<file path="src/rtl/cpu_pkg.sv">
// Shared CPU definitions used by the load/store unit: access-size encodings
// and the MEM-stage read-modify-write state type.
package cpu_pkg;

  localparam logic [1:0] SIZE_BYTE = 2'b00;
  localparam logic [1:0] SIZE_HALF = 2'b01;
  localparam logic [1:0] SIZE_WORD = 2'b10;

  typedef enum logic {
    IDLE   = 1'b0,
    RMW_WR = 1'b1
  } lsu_state_t;

endpackage

</file>
<file path="src/rtl/lsu_lane_align.sv">
// Big-endian lane steering: merges sub-word store data into a memory word and
// extracts/extends sub-word load data. Byte lane 0 is bits [31:24].
module lsu_lane_align
  import cpu_pkg::*;
(
  input  logic [1:0]  size,
  input  logic        ld_unsigned,
  input  logic [1:0]  addr_lo,
  input  logic [31:0] wdata,
  input  logic [31:0] rdata,
  output logic [31:0] merged,
  output logic [31:0] load_data
);

  function automatic logic [31:0] merge_store(input logic [1:0]  sz,
                                              input logic [1:0]  a,
                                              input logic [31:0] wd,
                                              input logic [31:0] word);
    logic [31:0] m;
    m = word;
    if (sz == SIZE_BYTE) begin
      case (a)
        2'd0:    m[31:24] = wd[7:0];
        2'd1:    m[23:16] = wd[7:0];
        2'd2:    m[15:8]  = wd[7:0];
        default: m[7:0]   = wd[7:0];
      endcase
    end else if (sz == SIZE_HALF) begin
      if (a[1]) m[15:0]  = wd[15:0];
      else      m[31:16] = wd[15:0];
    end else begin
      m = wd;
    end
    return m;
  endfunction

  function automatic logic [31:0] extract_load(input logic [1:0]  sz,
                                               input logic        uns,
                                               input logic [1:0]  a,
                                               input logic [31:0] word);
    logic [7:0]  b;
    logic [15:0] h;
    logic [31:0] r;
    case (a)
      2'd0:    b = word[31:24];
      2'd1:    b = word[23:16];
      2'd2:    b = word[15:8];
      default: b = word[7:0];
    endcase
    h = a[1] ? word[15:0] : word[31:16];
    if (sz == SIZE_BYTE)
      r = uns ? {24'h000000, b} : {{24{b[7]}}, b};
    else if (sz == SIZE_HALF)
      r = uns ? {16'h0000, h} : {{16{h[15]}}, h};
    else
      r = word;
    return r;
  endfunction

  always_comb begin
    merged    = merge_store(size, addr_lo, wdata, rdata);
    load_data = extract_load(size, ld_unsigned, addr_lo, rdata);
  end

endmodule

</file>
<file path="src/rtl/load_store_unit.sv">
// MEM pipeline stage: EX/MEM and MEM/WB registers, data-memory port driving,
// sub-word stores as a two-cycle read-modify-write that stalls upstream.
module load_store_unit
  import cpu_pkg::*;
#(
  parameter int unsigned DMEM_BYTES = 256
) (
  input  logic        clk,
  input  logic        rst_n,
  input  logic        ex_mem_read,
  input  logic        ex_mem_write,
  input  logic [1:0]  ex_size,
  input  logic        ex_unsigned,
  input  logic [31:0] ex_addr,
  input  logic [31:0] ex_wdata,
  input  logic [4:0]  ex_rd,
  input  logic        ex_reg_write,
  output logic [31:0] dmem_addr,
  output logic        dmem_we,
  output logic [31:0] dmem_wdata,
  input  logic [31:0] dmem_rdata,
  output logic        stall,
  output logic        wb_reg_write,
  output logic [4:0]  wb_rd,
  output logic [31:0] wb_data,
  output logic        mem_fault
);

  localparam logic [31:0] DMEM_LIMIT = 32'(DMEM_BYTES);

  lsu_state_t  state;
  logic        m_read;
  logic        m_write;
  logic [1:0]  m_size;
  logic        m_unsigned;
  logic [31:0] m_addr;
  logic [31:0] m_wdata;
  logic [4:0]  m_rd;
  logic        m_reg_write;
  logic [31:0] merged_q;

  logic [31:0] merged;
  logic [31:0] load_data;
  logic        is_mem;
  logic        is_load;
  logic        is_sub;
  logic        misaligned;
  logic        out_of_range;
  logic        fault;
  logic        rmw_start;

  lsu_lane_align u_align (
    .size        (m_size),
    .ld_unsigned (m_unsigned),
    .addr_lo     (m_addr[1:0]),
    .wdata       (m_wdata),
    .rdata       (dmem_rdata),
    .merged      (merged),
    .load_data   (load_data)
  );

  // A store wins when both read and write are set, so loads need !m_write.
  always_comb begin
    is_mem       = m_read | m_write;
    is_load      = m_read & ~m_write;
    is_sub       = (m_size == SIZE_BYTE) || (m_size == SIZE_HALF);
    misaligned   = ((m_size == SIZE_HALF) && m_addr[0]) ||
                   (m_size[1] && (m_addr[1:0] != 2'b00));
    out_of_range = (m_addr >= DMEM_LIMIT);
    fault        = is_mem & (misaligned | out_of_range);
    rmw_start    = (state == IDLE) & m_write & is_sub & ~fault;
  end

  always_comb begin
    stall      = rmw_start;
    dmem_addr  = {m_addr[31:2], 2'b00};
    dmem_wdata = (state == RMW_WR) ? merged_q : m_wdata;
    // Gated by rst_n so a reset landing on the RMW write cycle cannot corrupt memory.
    dmem_we    = rst_n & ((state == RMW_WR) |
                          ((state == IDLE) & m_write & ~is_sub & ~fault));
  end

  always_ff @(posedge clk) begin
    if (!rst_n) begin
      state        <= IDLE;
      m_read       <= 1'b0;
      m_write      <= 1'b0;
      m_size       <= '0;
      m_unsigned   <= 1'b0;
      m_addr       <= '0;
      m_wdata      <= '0;
      m_rd         <= '0;
      m_reg_write  <= 1'b0;
      merged_q     <= '0;
      wb_reg_write <= 1'b0;
      wb_rd        <= '0;
      wb_data      <= '0;
      mem_fault    <= 1'b0;
    end else begin
      if (!stall) begin
        m_read      <= ex_mem_read;
        m_write     <= ex_mem_write;
        m_size      <= ex_size;
        m_unsigned  <= ex_unsigned;
        m_addr      <= ex_addr;
        m_wdata     <= ex_wdata;
        m_rd        <= ex_rd;
        m_reg_write <= ex_reg_write;
      end

      case (state)
        IDLE: begin
          if (rmw_start) begin
            state    <= RMW_WR;
            merged_q <= merged;
          end
        end
        RMW_WR:  state <= IDLE;
        default: state <= IDLE;
      endcase

      // The read half of an RMW retires nothing; the store retires from RMW_WR.
      if (stall) begin
        wb_reg_write <= 1'b0;
        mem_fault    <= 1'b0;
      end else begin
        wb_reg_write <= m_reg_write & ~fault;
        wb_rd        <= m_rd;
        wb_data      <= is_load ? load_data : m_addr;
        mem_fault    <= fault;
      end
    end
  end

endmodule

</file>
<file path="config.mk">
export PLATFORM = asap7
export DESIGN_NAME = load_store_unit
export DESIGN_NICKNAME = d
export VERILOG_FILES = /design/src/rtl/cpu_pkg.sv /design/src/rtl/lsu_lane_align.sv /design/src/rtl/load_store_unit.sv
export SDC_FILE = /design/constraint.sdc
export NUM_CORES = 1
export LEC_CHECK = 0
export BUFFER_PORTS_ARGS = -buffer_cell BUFx2_ASAP7_75t_R
export CELL_PAD_IN_SITES_DETAIL_PLACEMENT = 0
export CELL_PAD_IN_SITES_GLOBAL_PLACEMENT = 1
export CORE_AREA = 1 1 16.7 16.9
export CORNER = WC
export CTS_CLUSTER_SIZE = 28
export DETAILED_ROUTE_END_ITERATION = 8
export DIE_AREA = 0 0 17.7 17.9
export PLACE_DENSITY = 0.83
export SKIP_CTS_REPAIR_TIMING = 1
export SYNTH_ARGS = -nofsm -noshare
export SYNTH_HDL_FRONTEND = slang
export SYNTH_SLANG_ARGS = --single-unit
</file>
<file path="constraint.sdc">
# times in ps, capacitances in fF
create_clock -name clk -period 1250 [get_ports clk]
set_clock_uncertainty 10 [all_clocks]
set_input_delay 62.5 -clock clk [delete_from_list [all_inputs] [get_ports clk]]
set_output_delay 62.5 -clock clk [all_outputs]
set_load 0.5 [all_outputs]
</file>
==> flow_summary.html, run 1 <==
<table>
<tr><th>Metric</th><th>Value</th></tr>
<tr><th colspan="2">Job</th></tr>
<tr><td>Max Cap Viol</td><td>0</td></tr>
<tr><th colspan="2">Global routing</th></tr>
<tr><td>Via count of the first global-routing pass</td><td>7719</td></tr>
<tr><td>Global-route wire length before repair</td><td>4300 um</td></tr>
<tr><td>Largest net degree at the start of global routing</td><td>58</td></tr>
<tr><td>Total track usage</td><td>10.9%</td></tr>
<tr><td>GRT Residual Overflow</td><td>0</td></tr>
<tr><th colspan="2">STA</th></tr>
<tr><td>Minimum hold slack</td><td>5.48 ps</td></tr>
<tr><td>Headroom to the max-slew limit</td><td>15.5%</td></tr>
<tr><td>Min cycle time layout</td><td>743 ps</td></tr>
<tr><td>Final Hold Vio Count</td><td>0</td></tr>
<tr><td>TNS Setup</td><td>0 ps</td></tr>
<tr><td>Post-route fraction of the period consumed by the critical path</td><td>59.4%</td></tr>
<tr><td>Final Slew Violations</td><td>0</td></tr>
<tr><td>Number of endpoints failing setup at the final stage</td><td>0</td></tr>
<tr><td>FMAX</td><td>1350 MHz</td></tr>
<tr><td>Pin slew with the least headroom to its limit</td><td>270 ps</td></tr>
<tr><td>Unrepaired setup endpoints after global routing</td><td>no</td></tr>
<tr><th colspan="2">Yosys</th></tr>
<tr><td>Post-synthesis sequential area ratio</td><td>39.5%</td></tr>
<tr><td>Synth warnings</td><td>1</td></tr>
<tr><td>Average size of a mapped cell</td><td>0.126 um^2</td></tr>
<tr><td>Total of flip-flops plus latches after synthesis</td><td>147</td></tr>
<tr><td>Cell count after synthesis</td><td>865</td></tr>
<tr><td>Synthesized cell area</td><td>109 um^2</td></tr>
<tr><td>Library cells used by synthesis</td><td>34</td></tr>
<tr><th colspan="2">Finish</th></tr>
<tr><td>Layout fillers</td><td>1341</td></tr>
<tr><td>Ratio of cells with drive above 1 in the final layout</td><td>47.1%</td></tr>
<tr><td>Area Growth Syn to Fin</td><td>26.4%</td></tr>
<tr><td>Total non-filler cell area in the finished layout</td><td>137 um^2</td></tr>
<tr><td># diodes</td><td>0</td></tr>
<tr><td>Share of the core filled with cells</td><td>56.0%</td></tr>
<tr><td>Non-filler instance count after layout</td><td>1300</td></tr>
<tr><td>Final nets</td><td>1281</td></tr>
<tr><th colspan="2">Power and ir drop</th></tr>
<tr><td>Power per unit of standard cell area</td><td>1970 nW/um^2</td></tr>
<tr><td>Highest ir drop seen on vdd</td><td>0.000905 V</td></tr>
<tr><td>Leakage power total</td><td>1600 nW</td></tr>
<tr><th colspan="2">Floorplan</th></tr>
<tr><td>Cell row count</td><td>58</td></tr>
<tr><td>DIE WIDTH</td><td>17.7 um</td></tr>
<tr><td>Die span in y</td><td>17.9 um</td></tr>
<tr><td>Initial core utilization</td><td>44.3%</td></tr>
<tr><td>Io pins</td><td>214</td></tr>
<tr><td>Total Die Area</td><td>317 um^2</td></tr>
<tr><td>Core outline area</td><td>245 um^2</td></tr>
<tr><th colspan="2">Drt</th></tr>
<tr><td>Routed wire length</td><td>3060 um</td></tr>
<tr><td>Drt pass-1 iters</td><td>4</td></tr>
<tr><td>Residual DRC count</td><td>0</td></tr>
<tr><td>Via count of the routed design</td><td>9254</td></tr>
<tr><td>DRC violation total after the first TritonRoute iteration</td><td>265</td></tr>
<tr><td>Detail-routed via count per cell</td><td>7.12</td></tr>
<tr><td>Routed len/inst</td><td>2.36 um</td></tr>
<tr><td>Number of routed nets with antenna violations</td><td>0</td></tr>
<tr><th colspan="2">Clock network</th></tr>
<tr><td>Sink Count</td><td>147</td></tr>
<tr><td>CTS buffer count</td><td>17</td></tr>
<tr><td>Number of H-tree levels</td><td>4</td></tr>
<tr><td>Clock tree from TritonCTS</td><td>built</td></tr>
<tr><td>Maximum clock path buffer count</td><td>2</td></tr>
<tr><td>Clock tree root driver cell</td><td>BUFx4_ASAP7_75t_R</td></tr>
<tr><td>Clock-pin transition on the worst setup and hold timing paths</td><td>24 ps</td></tr>
<tr><td>Clock latency reported for the late side of the worst-skew pair</td><td>128 ps</td></tr>
<tr><th colspan="2">Critical path</th></tr>
<tr><td>Launching element type of the critical path</td><td>register</td></tr>
<tr><td>Data arrival time of the worst path</td><td>833 ps</td></tr>
<tr><td>Required time of the critical path</td><td>1340 ps</td></tr>
<tr><td>Class of the most critical setup path</td><td>reg2reg</td></tr>
<tr><td>Maximum fanout count along the critical path</td><td>57</td></tr>
<tr><td>Endpoint kind of the worst setup timing path</td><td>register</td></tr>
<tr><th colspan="2">Run status</th></tr>
<tr><td>Result of the run</td><td>completed</td></tr>
<tr><th colspan="2">Placement</th></tr>
<tr><td>HPWL reported at the end of detailed placement</td><td>2230 um</td></tr>
<tr><td>Port Buffer Count</td><td>211</td></tr>
<tr><td>Final GP Congestion</td><td>0.593</td></tr>
<tr><td>Total placed instance area</td><td>120 um^2</td></tr>
<tr><td>Instance count after placement with tap cells included</td><td>1103</td></tr>
<tr><th colspan="2">Worst hold path</th></tr>
<tr><td>Hold crit path type</td><td>in2reg</td></tr>
</table>
-- flip-flops by register name (all words and copies together), names as in the netlist --
name	count
wb_data	32
m_read	1
m_addr	32
wb_reg_write	1
wb_rd	5
m_size	2
state	1
m_rd	5
m_wdata	32
m_unsigned	1
m_write	1
mem_fault	1
merged_q	32
m_reg_write	1
-- power by group --
group | switching (mW) | internal, mW | leakage [nW]
sequential | 0.00481 | 0.114 | 408
clock | 0.0426 | 0.0609 | 101
combinational | 0.0205 | 0.0263 | 1090
-- per-layer routing --
layer  routed length, um  track usage, %
M2                  1100            23.9
M3                  1470            21.0
M4                   382            5.62
M5                   107            2.80
M6                     0               0
M7                     0               0
-- cell usage in the layout (no fill, tap or decap), types with 9 or more instances in the layout --
| cell type | netlist | routed |
|---|---|---|
| DFFHQNx1_ASAP7_75t_R | 147 | 144 |
| NAND2x1_ASAP7_75t_R | 74 | 74 |
| OA222x2_ASAP7_75t_R | 9 | 9 |
| AND3x1_ASAP7_75t_R | 18 | 18 |
| OR2x2_ASAP7_75t_R | 9 | 9 |
| OA211x2_ASAP7_75t_R | 22 | 22 |
| INVx1_ASAP7_75t_R | 150 | 148 |
| BUFx10_ASAP7_75t_R | 0 | 17 |
| OAI22x1_ASAP7_75t_R | 36 | 36 |
| AO21x1_ASAP7_75t_R | 44 | 44 |
| AO32x1_ASAP7_75t_R | 34 | 34 |
| AO221x1_ASAP7_75t_R | 9 | 9 |
| OA21x2_ASAP7_75t_R | 39 | 39 |
| BUFx2_ASAP7_75t_R | 76 | 384 |
| AND2x2_ASAP7_75t_R | 49 | 49 |
| AO22x1_ASAP7_75t_R | 66 | 66 |
| NOR2x1_ASAP7_75t_R | 13 | 13 |
-- cell type report --
type / instances / area, um^2 / area share [%]
Clock inverter: 6 / 0.467 / 0.340
Clock buffer: 25 / 4.67 / 3.40
Timing Repair Buffer: 383 / 27.9 / 20.3
Multi-Input combinational cell: 470 / 51.2 / 37.3
Sequential cell: 147 / 42.9 / 31.3
Tie cell: 2 / 0.0875 / 0.0637
Inverter: 151 / 6.65 / 4.84
Tap cell: 116 / 3.38 / 2.46
-- kinds of logic after synthesis --
kind of cell	share of synthesized area, %
other cells	0.0403
buf+inv	13.3
simple gates	16.0
compound gates	31.1
flops	39.5
-- synthesized netlist by cell type (all sizes together) --
cell | n | area, um^2
OR2 | 9 | 0.787
OAI22 | 36 | 5.25
AOI21 | 6 | 0.700
OA211 | 22 | 2.57
AOI22 | 5 | 0.729
AO32 | 34 | 3.97
OA222 | 9 | 1.57
OAI21 | 1 | 0.117
AND3 | 18 | 1.57
BUF | 96 | 7.87
AO22 | 72 | 9.54
NAND2 | 75 | 6.62
NOR2 | 14 | 1.28
INV | 151 | 6.62
NOR3 | 2 | 0.321
AND5 | 4 | 0.467
AO221 | 9 | 1.31
OR4 | 5 | 0.510
OA21 | 39 | 3.98
OA31 | 1 | 0.219
AND4 | 8 | 0.831
AO21 | 44 | 3.85
OR3 | 8 | 0.700
AND2 | 49 | 4.29
DFFHQN | 147 | 42.9
TIELO | 1 | 0.0437
-- worst max-delay path, stage by stage, from the launching register on --
cell and delay [ps]:
DFFHQNx2_ASAP7_75t_R 181, AO21x1_ASAP7_75t_R 57, AND5x1_ASAP7_75t_R 39, AND4x2_ASAP7_75t_R 41
NOR2x2_ASAP7_75t_R 109, BUFx2_ASAP7_75t_R 164, AO22x1_ASAP7_75t_R 82
-- metrics by stage --
stage	power, mW	setup WS (ps)
global route	0.277	475
detailed placement	0.163	529
CTS	0.264	525
floorplan	0.150	810
global placement	0.163	531
finish	0.270	507
-- worst paths after layout --
path,start,endpoint,slack (ps),cells after the start
max,m_addr[1]$_SDFFE_PN0N_,m_wdata[21]$_SDFFE_PN0N_,507,6
min,dmem_rdata[14],merged_q[14]$_SDFFE_PN0P_,5,4
max reg2reg,m_addr[1]$_SDFFE_PN0N_,m_wdata[21]$_SDFFE_PN0N_,507,6
min reg2reg,wb_data[23]$_SDFFE_PN0N_,wb_data[23]$_SDFFE_PN0N_,68,1
Note: power is estimated with default switching activity, not from simulation.
==> run 2, diff against run 1 <==
Settings changed: ABC_AREA set to 1, CORE_AREA 1 1 16.7 16.9 to 1 1 19.4 19.6, DIE_AREA 0 0 17.7 17.9 to 0 0 20.4 20.6, PLACE_DENSITY 0.83 to 0.79.
Clock period 1250 ps to 735 ps, I/O delays scaled along.
==> run 2 against run 1 <==
Net effect:
- the run now ends with hold timing unresolved
- sequential share of layout area shrank 8.1 points
- combinational power rose to 3.5 times the previous value
- count of clock-buffer cells in the layout down 1
- critical endpoint is now m_wdata[1]$_SDFFE_PN0N_
- largest power group unchanged
==> flow_summary.html, run 2 <==
<table>
<tr><th>Metric</th><th>Value</th></tr>
<tr><th colspan="2">Placement</th></tr>
<tr><td>Port Buffer Count</td><td>211 (unchanged)</td></tr>
<tr><td>Final GP Congestion</td><td>0.595 (was 0.593)</td></tr>
<tr><td>Worst slack at placement</td><td>172 ps (was 529 ps)</td></tr>
<tr><td>HPWL reported at the end of detailed placement</td><td>2810 um (was 2230 um)</td></tr>
<tr><th colspan="2">Finish</th></tr>
<tr><td># diodes</td><td>0 (unchanged)</td></tr>
<tr><td>Most common cell after layout, fill and taps aside</td><td>BUFx2_ASAP7_75t_R (unchanged)</td></tr>
<tr><td>Top library cells by usage in the layout, fill and taps aside</td><td>543 x BUFx2_ASAP7_75t_R, 210 x NAND2x1_ASAP7_75t_R, 164 x INVx1_ASAP7_75t_R (was 384 x BUFx2_ASAP7_75t_R, 148 x INVx1_ASAP7_75t_R, 144 x DFFHQNx1_ASAP7_75t_R)</td></tr>
<tr><td>Ratio of cells with drive above 1 in the final layout</td><td>35.3% (was 47.1%)</td></tr>
<tr><td>Layout fillers</td><td>1817 (was 1341)</td></tr>
<tr><td>Area Growth Syn to Fin</td><td>27.1% (was 26.4%)</td></tr>
<tr><td>Final nets</td><td>1842 (was 1281)</td></tr>
<tr><th colspan="2">Run status</th></tr>
<tr><td>Violations in the final reports</td><td>hold timing</td></tr>
<tr><td>Result of the run</td><td>finished with violations (was completed)</td></tr>
<tr><th colspan="2">Critical path</th></tr>
<tr><td>Required time of the critical path</td><td>835 ps (was 1340 ps)</td></tr>
<tr><td>Launching element type of the critical path</td><td>register (unchanged)</td></tr>
<tr><td>Maximum fanout count along the critical path</td><td>54 (was 57)</td></tr>
<tr><td>Worst R2R End</td><td>m_wdata[1]$_SDFFE_PN0N_ (was m_wdata[21]$_SDFFE_PN0N_)</td></tr>
<tr><td>R2r startpoint</td><td>m_addr[1]$_SDFFE_PN0N_ (unchanged)</td></tr>
<tr><td>Depth of the most critical reg-to-reg path</td><td>10 (was 6)</td></tr>
<tr><td>Register-to-Register Setup Slack</td><td>136 ps (was 507 ps)</td></tr>
<tr><td>Class of the most critical setup path</td><td>reg2reg (unchanged)</td></tr>
<tr><td>Data arrival time of the worst path</td><td>699 ps (was 833 ps)</td></tr>
<tr><td>Endpoint kind of the worst setup timing path</td><td>register (unchanged)</td></tr>
<tr><th colspan="2">Worst hold path</th></tr>
<tr><td>Hold crit path type</td><td>in2reg (unchanged)</td></tr>
<tr><td>Startpoint of the tightest hold check path</td><td>ex_addr[19] (was dmem_rdata[14])</td></tr>
<tr><td>Cell depth of the worst hold path</td><td>5 (was 4)</td></tr>
<tr><td>Destination of the worst hold path</td><td>m_addr[19]$_SDFFE_PN0N_ (was merged_q[14]$_SDFFE_PN0P_)</td></tr>
<tr><th colspan="2">Yosys</th></tr>
<tr><td>List of most frequent post-synthesis cells</td><td>210 x NAND2x1_ASAP7_75t_R, 169 x INVx1_ASAP7_75t_R, 154 x OAI21x1_ASAP7_75t_R, 151 x AO21x1_ASAP7_75t_R, 147 x DFFHQNx1_ASAP7_75t_R (was 150 x INVx1_ASAP7_75t_R, 147 x DFFHQNx1_ASAP7_75t_R, 76 x BUFx2_ASAP7_75t_R, 74 x NAND2x1_ASAP7_75t_R, 66 x AO22x1_ASAP7_75t_R)</td></tr>
<tr><td>Post-synth top area cell</td><td>DFFHQNx1_ASAP7_75t_R (unchanged)</td></tr>
<tr><td>Total of flip-flops plus latches after synthesis</td><td>147 (unchanged)</td></tr>
<tr><td>Synth area leaders</td><td>DFFHQNx1_ASAP7_75t_R 29%, NAND2x1_ASAP7_75t_R 13%, OAI21x1_ASAP7_75t_R 12% (was DFFHQNx1_ASAP7_75t_R 39%, AO22x1_ASAP7_75t_R 8.0%, INVx1_ASAP7_75t_R 6.0%)</td></tr>
<tr><td>Average size of a mapped cell</td><td>0.113 um^2 (was 0.126 um^2)</td></tr>
<tr><td>Most used flip-flop cell after synthesis</td><td>DFFHQNx1_ASAP7_75t_R (unchanged)</td></tr>
<tr><td>Post-synthesis sequential area ratio</td><td>29.3% (was 39.5%)</td></tr>
<tr><td>Synth warnings</td><td>1 (unchanged)</td></tr>
<tr><td>Fraction of post-synthesis cell area in the top cell type by area</td><td>29.3% (was 39.5%)</td></tr>
<tr><td>Cell count after synthesis</td><td>1293 (was 865)</td></tr>
<tr><td>Most numerous cell in the Yosys netlist</td><td>NAND2x1_ASAP7_75t_R (was INVx1_ASAP7_75t_R)</td></tr>
<tr><td>Synthesized cell area</td><td>146 um^2 (was 109 um^2)</td></tr>
<tr><td>Library cells used by synthesis</td><td>26 (was 34)</td></tr>
<tr><td>Proportion of register bits with asynchronous set or reset after synthesis</td><td>0% (unchanged)</td></tr>
<tr><th colspan="2">Floorplan</th></tr>
<tr><td>Total Die Area</td><td>420 um^2 (was 317 um^2)</td></tr>
<tr><td>DIE WIDTH</td><td>20.4 um (was 17.7 um)</td></tr>
<tr><td>Die span in y</td><td>20.6 um (was 17.9 um)</td></tr>
<tr><td>Io pins</td><td>214 (unchanged)</td></tr>
<tr><td>Cell row count</td><td>68 (was 58)</td></tr>
<tr><td>Initial core utilization</td><td>43.3% (was 44.3%)</td></tr>
<tr><td>Core outline area</td><td>337 um^2 (was 245 um^2)</td></tr>
<tr><th colspan="2">Clock network</th></tr>
<tr><td>Maximum clock path buffer count</td><td>2 (unchanged)</td></tr>
<tr><td>Clock tree from TritonCTS</td><td>built (unchanged)</td></tr>
<tr><td>Clock tree root driver cell</td><td>BUFx4_ASAP7_75t_R (unchanged)</td></tr>
<tr><td>Sink Count</td><td>147 (unchanged)</td></tr>
<tr><td>Clock latency reported for the late side of the worst-skew pair</td><td>133 ps (was 128 ps)</td></tr>
<tr><td>Clock-pin transition on the worst setup and hold timing paths</td><td>26 ps (was 24 ps)</td></tr>
<tr><td>Number of H-tree levels</td><td>4 (unchanged)</td></tr>
<tr><td>CTS buffer count</td><td>17 (unchanged)</td></tr>
<tr><th colspan="2">Global routing</th></tr>
<tr><td>Largest net degree at the start of global routing</td><td>66 (was 58)</td></tr>
<tr><td>Via count of the first global-routing pass</td><td>10156 (was 7719)</td></tr>
<tr><td>GRT Residual Overflow</td><td>0 (unchanged)</td></tr>
<tr><td>Global-route wire length before repair</td><td>5630 um (was 4300 um)</td></tr>
<tr><td>Total track usage</td><td>10.8% (was 10.9%)</td></tr>
<tr><th colspan="2">Drt</th></tr>
<tr><td>Via count of the routed design</td><td>12619 (was 9254)</td></tr>
<tr><td>Drt pass-1 iters</td><td>6 (was 4)</td></tr>
<tr><td>Number of routed nets with antenna violations</td><td>0 (unchanged)</td></tr>
<tr><td>Residual DRC count</td><td>0 (unchanged)</td></tr>
<tr><td>Routed len/inst</td><td>2.15 um (was 2.36 um)</td></tr>
<tr><td>Detail-routed via count per cell</td><td>6.71 (was 7.12)</td></tr>
<tr><td>DRC violation total after the first TritonRoute iteration</td><td>169 (was 265)</td></tr>
<tr><td>Routed wire length</td><td>4040 um (was 3060 um)</td></tr>
<tr><th colspan="2">STA</th></tr>
<tr><td>Pin slew with the least headroom to its limit</td><td>275 ps (was 270 ps)</td></tr>
<tr><td>TNS Setup</td><td>0 ps (unchanged)</td></tr>
<tr><td>FMAX</td><td>1670 MHz (was 1350 MHz)</td></tr>
<tr><td>Final Hold Vio Count</td><td>1 (was 0)</td></tr>
<tr><td>Min cycle time layout</td><td>599 ps (was 743 ps)</td></tr>
<tr><td>Number of endpoints failing setup at the final stage</td><td>0 (unchanged)</td></tr>
<tr><td>Post-route fraction of the period consumed by the critical path</td><td>81.5% (was 59.4%)</td></tr>
<tr><td>Minimum hold slack</td><td>-0.610 ps (was 5.48 ps)</td></tr>
<tr><td>Unrepaired setup endpoints after global routing</td><td>no (unchanged)</td></tr>
<tr><td>Final Slew Violations</td><td>0 (unchanged)</td></tr>
<tr><td>Final Worst Setup Slack</td><td>136 ps (was 507 ps)</td></tr>
<tr><td>Headroom to the max-slew limit</td><td>14.1% (was 15.5%)</td></tr>
<tr><th colspan="2">Job</th></tr>
<tr><td>Max Cap Viol</td><td>0 (unchanged)</td></tr>
<tr><th colspan="2">Power and ir drop</th></tr>
<tr><td>Leakage power total</td><td>2130 nW (was 1600 nW)</td></tr>
<tr><td>Power per unit of standard cell area</td><td>3030 nW/um^2 (was 1970 nW/um^2)</td></tr>
<tr><td>Highest ir drop seen on vdd</td><td>0.00161 V (was 0.000905 V)</td></tr>
</table>
-- run 2: final cells by class --
class	count	area (um^2)	share of cell area [%]
Clock buffer	24	4.68	2.52
Clock inverter	8	0.744	0.401
Inverter	173	7.77	4.19
Multi-Input combinational cell	840	84.7	45.6
Sequential cell	147	42.9	23.1
Tap cell	136	3.97	2.14
Tie cell	2	0.0875	0.0471
Timing Repair Buffer	552	40.8	22.0
-- run 2: worst max-delay path by stage --
stage / start / endpoint / slack (ps) / cells after the start
finish: m_addr[1]$_SDFFE_PN0N_ / m_wdata[1]$_SDFFE_PN0N_ / 136 / 10
global route: m_addr[1]$_SDFFE_PN0N_ / m_wdata[12]$_SDFFE_PN0N_ / 116 / 10
CTS: m_size[1]$_SDFFE_PN0N_ / merged_q[25]$_SDFFE_PN0P_ / 165 / 8
detailed placement: m_size[1]$_SDFFE_PN0N_ / merged_q[25]$_SDFFE_PN0P_ / 172 / 8
global placement: m_size[1]$_SDFFE_PN0N_ / merged_q[25]$_SDFFE_PN0P_ / 175 / 8
floorplan: m_size[0]$_SDFFE_PN0N_ / wb_data[21]$_SDFFE_PN0N_ / 296 / 8
-- run 2: power by group --
group / switching [mW] / internal [mW]
Clock: 0.0776 / 0.108
Combinational: 0.0916 / 0.0730
Sequential: 0.00910 / 0.201
-- run 2: layer usage --
metal / part of all wire (%) / GRT usage [%] / wire, um / up-vias
M7: 0 / 0 / 0 / -
M6: 0 / 0 / 0 / 0
M5: 3.8 / 3.81 / 154 / 2
M4: 10 / 4.33 / 420 / 142
M3: 49 / 20.1 / 1970 / 750
M2: 37 / 25.0 / 1490 / 6699
M1: - / - / - / 5026
-- run 2: logic make-up (layout without fill, tap and decap cells) --
| kind of cell | after synthesis | after routing | share of synthesized area, % |
|---|---|---|---|
| AND/OR/NAND/NOR | 365 | 365 | 22.6 |
| buffers and inverters | 305 | 757 | 12.7 |
| flip-flops | 147 | 147 | 29.3 |
| other | 1 | 2 | 0.0299 |
| AO/OA/AOI/OAI | 475 | 475 | 35.4 |
-- run 2: through the flow --
step / utilization, % / power, mW / cell area, um^2 / cells / hold WS (ps)
floorplan: - / 0.327 / 146 / 1294 / 30.6
global placement: 46.7 / 0.357 / 157 / 1536 / 57.1
CTS: 48.3 / 0.539 / 163 / 1568 / -83.6
detailed placement: 46.7 / 0.357 / 157 / 1536 / 57.3
finish: 55.1 / 0.562 / 186 / 1882 / -0.610
global route: 55.1 / 0.579 / 186 / 1882 / -8.69
-- run 2: critical path, cell delays in order (launching register included) --
cell	delay [ps]
DFFHQNx3_ASAP7_75t_R	153
NOR2x1_ASAP7_75t_R	30
OAI21x1_ASAP7_75t_R	26
INVx1_ASAP7_75t_R	20
NOR2x1_ASAP7_75t_R	21
AOI21x1_ASAP7_75t_R	39
BUFx5_ASAP7_75t_R	100
OAI21x1_ASAP7_75t_R	41
BUFx2_ASAP7_75t_R	43
AOI21x1_ASAP7_75t_R	16
BUFx2_ASAP7_75t_R	37
==> run 3, diff against run 2 <==
Settings changed: CORE_AREA 1 1 19.4 19.6 to 1 1 20.5 20.7, DIE_AREA 0 0 20.4 20.6 to 0 0 21.5 21.7, PLACE_DENSITY 0.79 to 0.75.
Clock period 735 ps to 537 ps, I/O delays scaled along.
==> run 3 against run 2 <==
Net effect:
- the run still ends with hold timing unresolved
- global-route usage down 0.54 points
- count of clock-buffer cells in the layout down 3
- via count up 2.8%
- setup slack worse by 120 ps
- non-clock buffer count up 34
- wire length up 6.2%
- sequential cell count unchanged
- clock power up 47%
- sequential power up 37%
==> flow_summary.html, run 3 (synthesized netlist as in run 2, its figures left out) <==
<table>
<tr><th>Metric</th><th>Value</th></tr>
<tr><th colspan="2">Job</th></tr>
<tr><td>Max Cap Viol</td><td>0 (unchanged)</td></tr>
<tr><th colspan="2">STA</th></tr>
<tr><td>Number of endpoints failing setup at the final stage</td><td>0 (unchanged)</td></tr>
<tr><td>Final Hold Vio Count</td><td>15 (was 1)</td></tr>
<tr><td>Pin slew with the least headroom to its limit</td><td>244 ps (was 275 ps)</td></tr>
<tr><td>Min cycle time layout</td><td>522 ps (was 599 ps)</td></tr>
<tr><td>TNS Setup</td><td>0 ps (unchanged)</td></tr>
<tr><td>Minimum hold slack</td><td>-9.74 ps (was -0.610 ps)</td></tr>
<tr><td>FMAX</td><td>1920 MHz (was 1670 MHz)</td></tr>
<tr><td>Final Slew Violations</td><td>0 (unchanged)</td></tr>
<tr><td>Post-route fraction of the period consumed by the critical path</td><td>97.1% (was 81.5%)</td></tr>
<tr><td>Headroom to the max-slew limit</td><td>23.8% (was 14.1%)</td></tr>
<tr><th colspan="2">Power and ir drop</th></tr>
<tr><td>Leakage power total</td><td>2200 nW (was 2130 nW)</td></tr>
<tr><td>Power per unit of standard cell area</td><td>4170 nW/um^2 (was 3030 nW/um^2)</td></tr>
<tr><td>Fraction of power consumed by sequential logic</td><td>36.1% (was 37.4%)</td></tr>
<tr><td>Net switching power figure</td><td>258 uW (was 178 uW)</td></tr>
<tr><td>Total power draw</td><td>795 uW (was 562 uW)</td></tr>
<tr><td>Comb power frac</td><td>29.4% (was 29.6%)</td></tr>
<tr><td>Portion of total power attributed to the clock network</td><td>34.5% (was 33.0%)</td></tr>
<tr><td>Net switching share of the total power</td><td>32.5% (was 31.7%)</td></tr>
<tr><td>Highest ir drop seen on vdd</td><td>0.00166 V (was 0.00161 V)</td></tr>
<tr><td>Power Internal</td><td>534 uW (was 382 uW)</td></tr>
<tr><th colspan="2">Critical path</th></tr>
<tr><td>Maximum fanout count along the critical path</td><td>27 (was 54)</td></tr>
<tr><td>Max incr delay on CP</td><td>109 ps (was 153 ps)</td></tr>
<tr><td>Top Family by Delay on Critical Path</td><td>buffers and inverters (unchanged)</td></tr>
<tr><td>Endpoint kind of the worst setup timing path</td><td>register (unchanged)</td></tr>
<tr><td>Depth of the most critical reg-to-reg path</td><td>10 (unchanged)</td></tr>
<tr><td>Class of the most critical setup path</td><td>reg2reg (unchanged)</td></tr>
<tr><td>Worst Path Buf+Inv</td><td>4 (unchanged)</td></tr>
<tr><td>Worst path cell trace</td><td>NAND2x2 -&gt; OAI21x1 -&gt; INVx1 -&gt; NOR2x1 -&gt; AOI21x1 -&gt; BUFx6f -&gt; BUFx6f -&gt; OAI21x1 -&gt; AOI21x1 -&gt; BUFx2 (was NOR2x1 -&gt; OAI21x1 -&gt; INVx1 -&gt; NOR2x1 -&gt; AOI21x1 -&gt; BUFx5 -&gt; OAI21x1 -&gt; BUFx2 -&gt; AOI21x1 -&gt; BUFx2)</td></tr>
<tr><td>Data arrival time of the worst path</td><td>618 ps (was 699 ps)</td></tr>
<tr><td>WP depth</td><td>10 (unchanged)</td></tr>
<tr><td>Cell with the largest stage delay on the worst path</td><td>DFFHQNx1_ASAP7_75t_R (was DFFHQNx3_ASAP7_75t_R)</td></tr>
<tr><td>Required time of the critical path</td><td>633 ps (was 835 ps)</td></tr>
<tr><td>Launching element type of the critical path</td><td>register (unchanged)</td></tr>
<tr><th colspan="2">Floorplan</th></tr>
<tr><td>Initial core utilization</td><td>38.6% (was 43.3%)</td></tr>
<tr><td>Core outline area</td><td>378 um^2 (was 337 um^2)</td></tr>
<tr><td>Io pins</td><td>214 (unchanged)</td></tr>
<tr><td>Cell row count</td><td>72 (was 68)</td></tr>
<tr><td>Total Die Area</td><td>467 um^2 (was 420 um^2)</td></tr>
<tr><td>DIE WIDTH</td><td>21.5 um (was 20.4 um)</td></tr>
<tr><td>Die span in y</td><td>21.7 um (was 20.6 um)</td></tr>
<tr><th colspan="2">Finish</th></tr>
<tr><td>Top library cells by usage in the layout, fill and taps aside</td><td>555 x BUFx2_ASAP7_75t_R, 210 x NAND2x1_ASAP7_75t_R, 164 x INVx1_ASAP7_75t_R (was 543 x BUFx2_ASAP7_75t_R, 210 x NAND2x1_ASAP7_75t_R, 164 x INVx1_ASAP7_75t_R)</td></tr>
<tr><td>Non-filler instance count after layout</td><td>1924 (was 1882)</td></tr>
<tr><td>Storage cell area</td><td>42.9 um^2 (unchanged)</td></tr>
<tr><td>Most common cell after layout, fill and taps aside</td><td>BUFx2_ASAP7_75t_R (unchanged)</td></tr>
<tr><td># diodes</td><td>0 (unchanged)</td></tr>
<tr><td>Total non-filler cell area in the finished layout</td><td>190 um^2 (was 186 um^2)</td></tr>
<tr><td>Multi-input logic area</td><td>84.7 um^2 (unchanged)</td></tr>
<tr><td>Final nets</td><td>1876 (was 1842)</td></tr>
<tr><td>Layout fillers</td><td>2100 (was 1817)</td></tr>
<tr><td>Share of the core filled with cells</td><td>50.4% (was 55.1%)</td></tr>
<tr><td>Area Growth Syn to Fin</td><td>30.4% (was 27.1%)</td></tr>
<tr><td>Ratio of cells with drive above 1 in the final layout</td><td>36.5% (was 35.3%)</td></tr>
<tr><th colspan="2">Drt</th></tr>
<tr><td>Routed len/inst</td><td>2.23 um (was 2.15 um)</td></tr>
<tr><td>Residual DRC count</td><td>0 (unchanged)</td></tr>
<tr><td>Via count of the routed design</td><td>12972 (was 12619)</td></tr>
<tr><td>Number of routed nets with antenna violations</td><td>0 (unchanged)</td></tr>
<tr><td>Detail-routed via count per cell</td><td>6.74 (was 6.71)</td></tr>
<tr><td>DRC violation total after the first TritonRoute iteration</td><td>216 (was 169)</td></tr>
<tr><td>Routed wire length</td><td>4290 um (was 4040 um)</td></tr>
<tr><td>Drt pass-1 iters</td><td>5 (was 6)</td></tr>
<tr><th colspan="2">Clock network</th></tr>
<tr><td>Sink Count</td><td>147 (unchanged)</td></tr>
<tr><td>Clock tree from TritonCTS</td><td>built (unchanged)</td></tr>
<tr><td>Clock latency reported for the late side of the worst-skew pair</td><td>129 ps (was 133 ps)</td></tr>
<tr><td>Number of H-tree levels</td><td>4 (unchanged)</td></tr>
<tr><td>Clock tree root driver cell</td><td>BUFx4_ASAP7_75t_R (unchanged)</td></tr>
<tr><td>Maximum clock path buffer count</td><td>2 (unchanged)</td></tr>
<tr><td>CTS buffer count</td><td>17 (unchanged)</td></tr>
<tr><td>Clock-pin transition on the worst setup and hold timing paths</td><td>27 ps (was 26 ps)</td></tr>
<tr><th colspan="2">Worst hold path</th></tr>
<tr><td>Hold crit path type</td><td>in2reg (unchanged)</td></tr>
<tr><td>Cell depth of the worst hold path</td><td>6 (was 5)</td></tr>
<tr><th colspan="2">Placement</th></tr>
<tr><td>Total placed instance area</td><td>160 um^2 (was 157 um^2)</td></tr>
<tr><td>Instance count after placement with tap cells included</td><td>1571 (was 1536)</td></tr>
<tr><td>Final GP Congestion</td><td>0.601 (was 0.595)</td></tr>
<tr><td>HPWL reported at the end of detailed placement</td><td>3070 um (was 2810 um)</td></tr>
<tr><td>Port Buffer Count</td><td>211 (unchanged)</td></tr>
<tr><th colspan="2">Global routing</th></tr>
<tr><td>Via count of the first global-routing pass</td><td>10306 (was 10156)</td></tr>
<tr><td>Total track usage</td><td>10.3% (was 10.8%)</td></tr>
<tr><td>Largest net degree at the start of global routing</td><td>66 (unchanged)</td></tr>
<tr><td>Global-route wire length before repair</td><td>5940 um (was 5630 um)</td></tr>
<tr><td>GRT Residual Overflow</td><td>0 (unchanged)</td></tr>
<tr><th colspan="2">Run status</th></tr>
<tr><td>Violations in the final reports</td><td>hold timing (unchanged)</td></tr>
<tr><td>Result of the run</td><td>finished with violations (unchanged)</td></tr>
</table>
## run 3: layout make-up
type                            count  share of cell area [%]
Clock buffer                       21                    2.44
Clock inverter                     11                    1.08
Inverter                          173                    4.08
Multi-Input combinational cell    840                    44.5
Sequential cell                   147                    22.5
Tap cell                          144                    2.21
Tie cell                            2                  0.0459
Timing Repair Buffer              586                    23.1
## run 3: final timing paths
path                          startpoint                        to  slack [ps]
setup / recovery  m_size[1]$_SDFFE_PN0N_  m_wdata[12]$_SDFFE_PN0N_          15
hold reg to reg     m_rd[4]$_SDFFE_PN0N_     wb_rd[4]$_SDFFE_PN0N_          88
hold / removal              ex_wdata[13]  m_wdata[13]$_SDFFE_PN0N_         -10
setup reg to reg  m_size[1]$_SDFFE_PN0N_  m_wdata[12]$_SDFFE_PN0N_          15
## run 3: through the flow
stage / hold WS (ps) / worst slack [ps]
after floorplan: 20.7 / 97.8
after CTS: -94.9 / 29.7
after global routing: -18.2 / -1.77
after global placement: 47.0 / 57.4
final: -9.74 / 15.4
after detailed placement: 47.3 / 45.2
## run 3: worst reg2reg max path: cells and delay by family (launching register included)
kind            cells  stage delay (ps)
compound gates      4              122
simple gates        2               65
flops               1              109
buf+inv             4              193
## run 3: power by group through the flow
stage,clock network [mW],logic (mW),registers (mW)
floorplan,0,0.155,0.292
global placement,0,0.199,0.295
detailed placement,0,0.199,0.295
CTS,0.276,0.199,0.287
global route,0.286,0.245,0.288
finish,0.274,0.233,0.287
## run 3: per-layer routing
layer | vias to the layer above | global-route usage (%) | wire (um) | part of all wire (%)
M1 | 5094 | - | - | -
M2 | 6983 | 23.8 | 1650 | 38
M3 | 755 | 19.6 | 2110 | 49
M4 | 140 | 3.77 | 402 | 9.4
M5 | 0 | 3.14 | 136 | 3.2
M6 | 0 | 0 | 0 | 0
M7 | - | 0 | 0 | 0
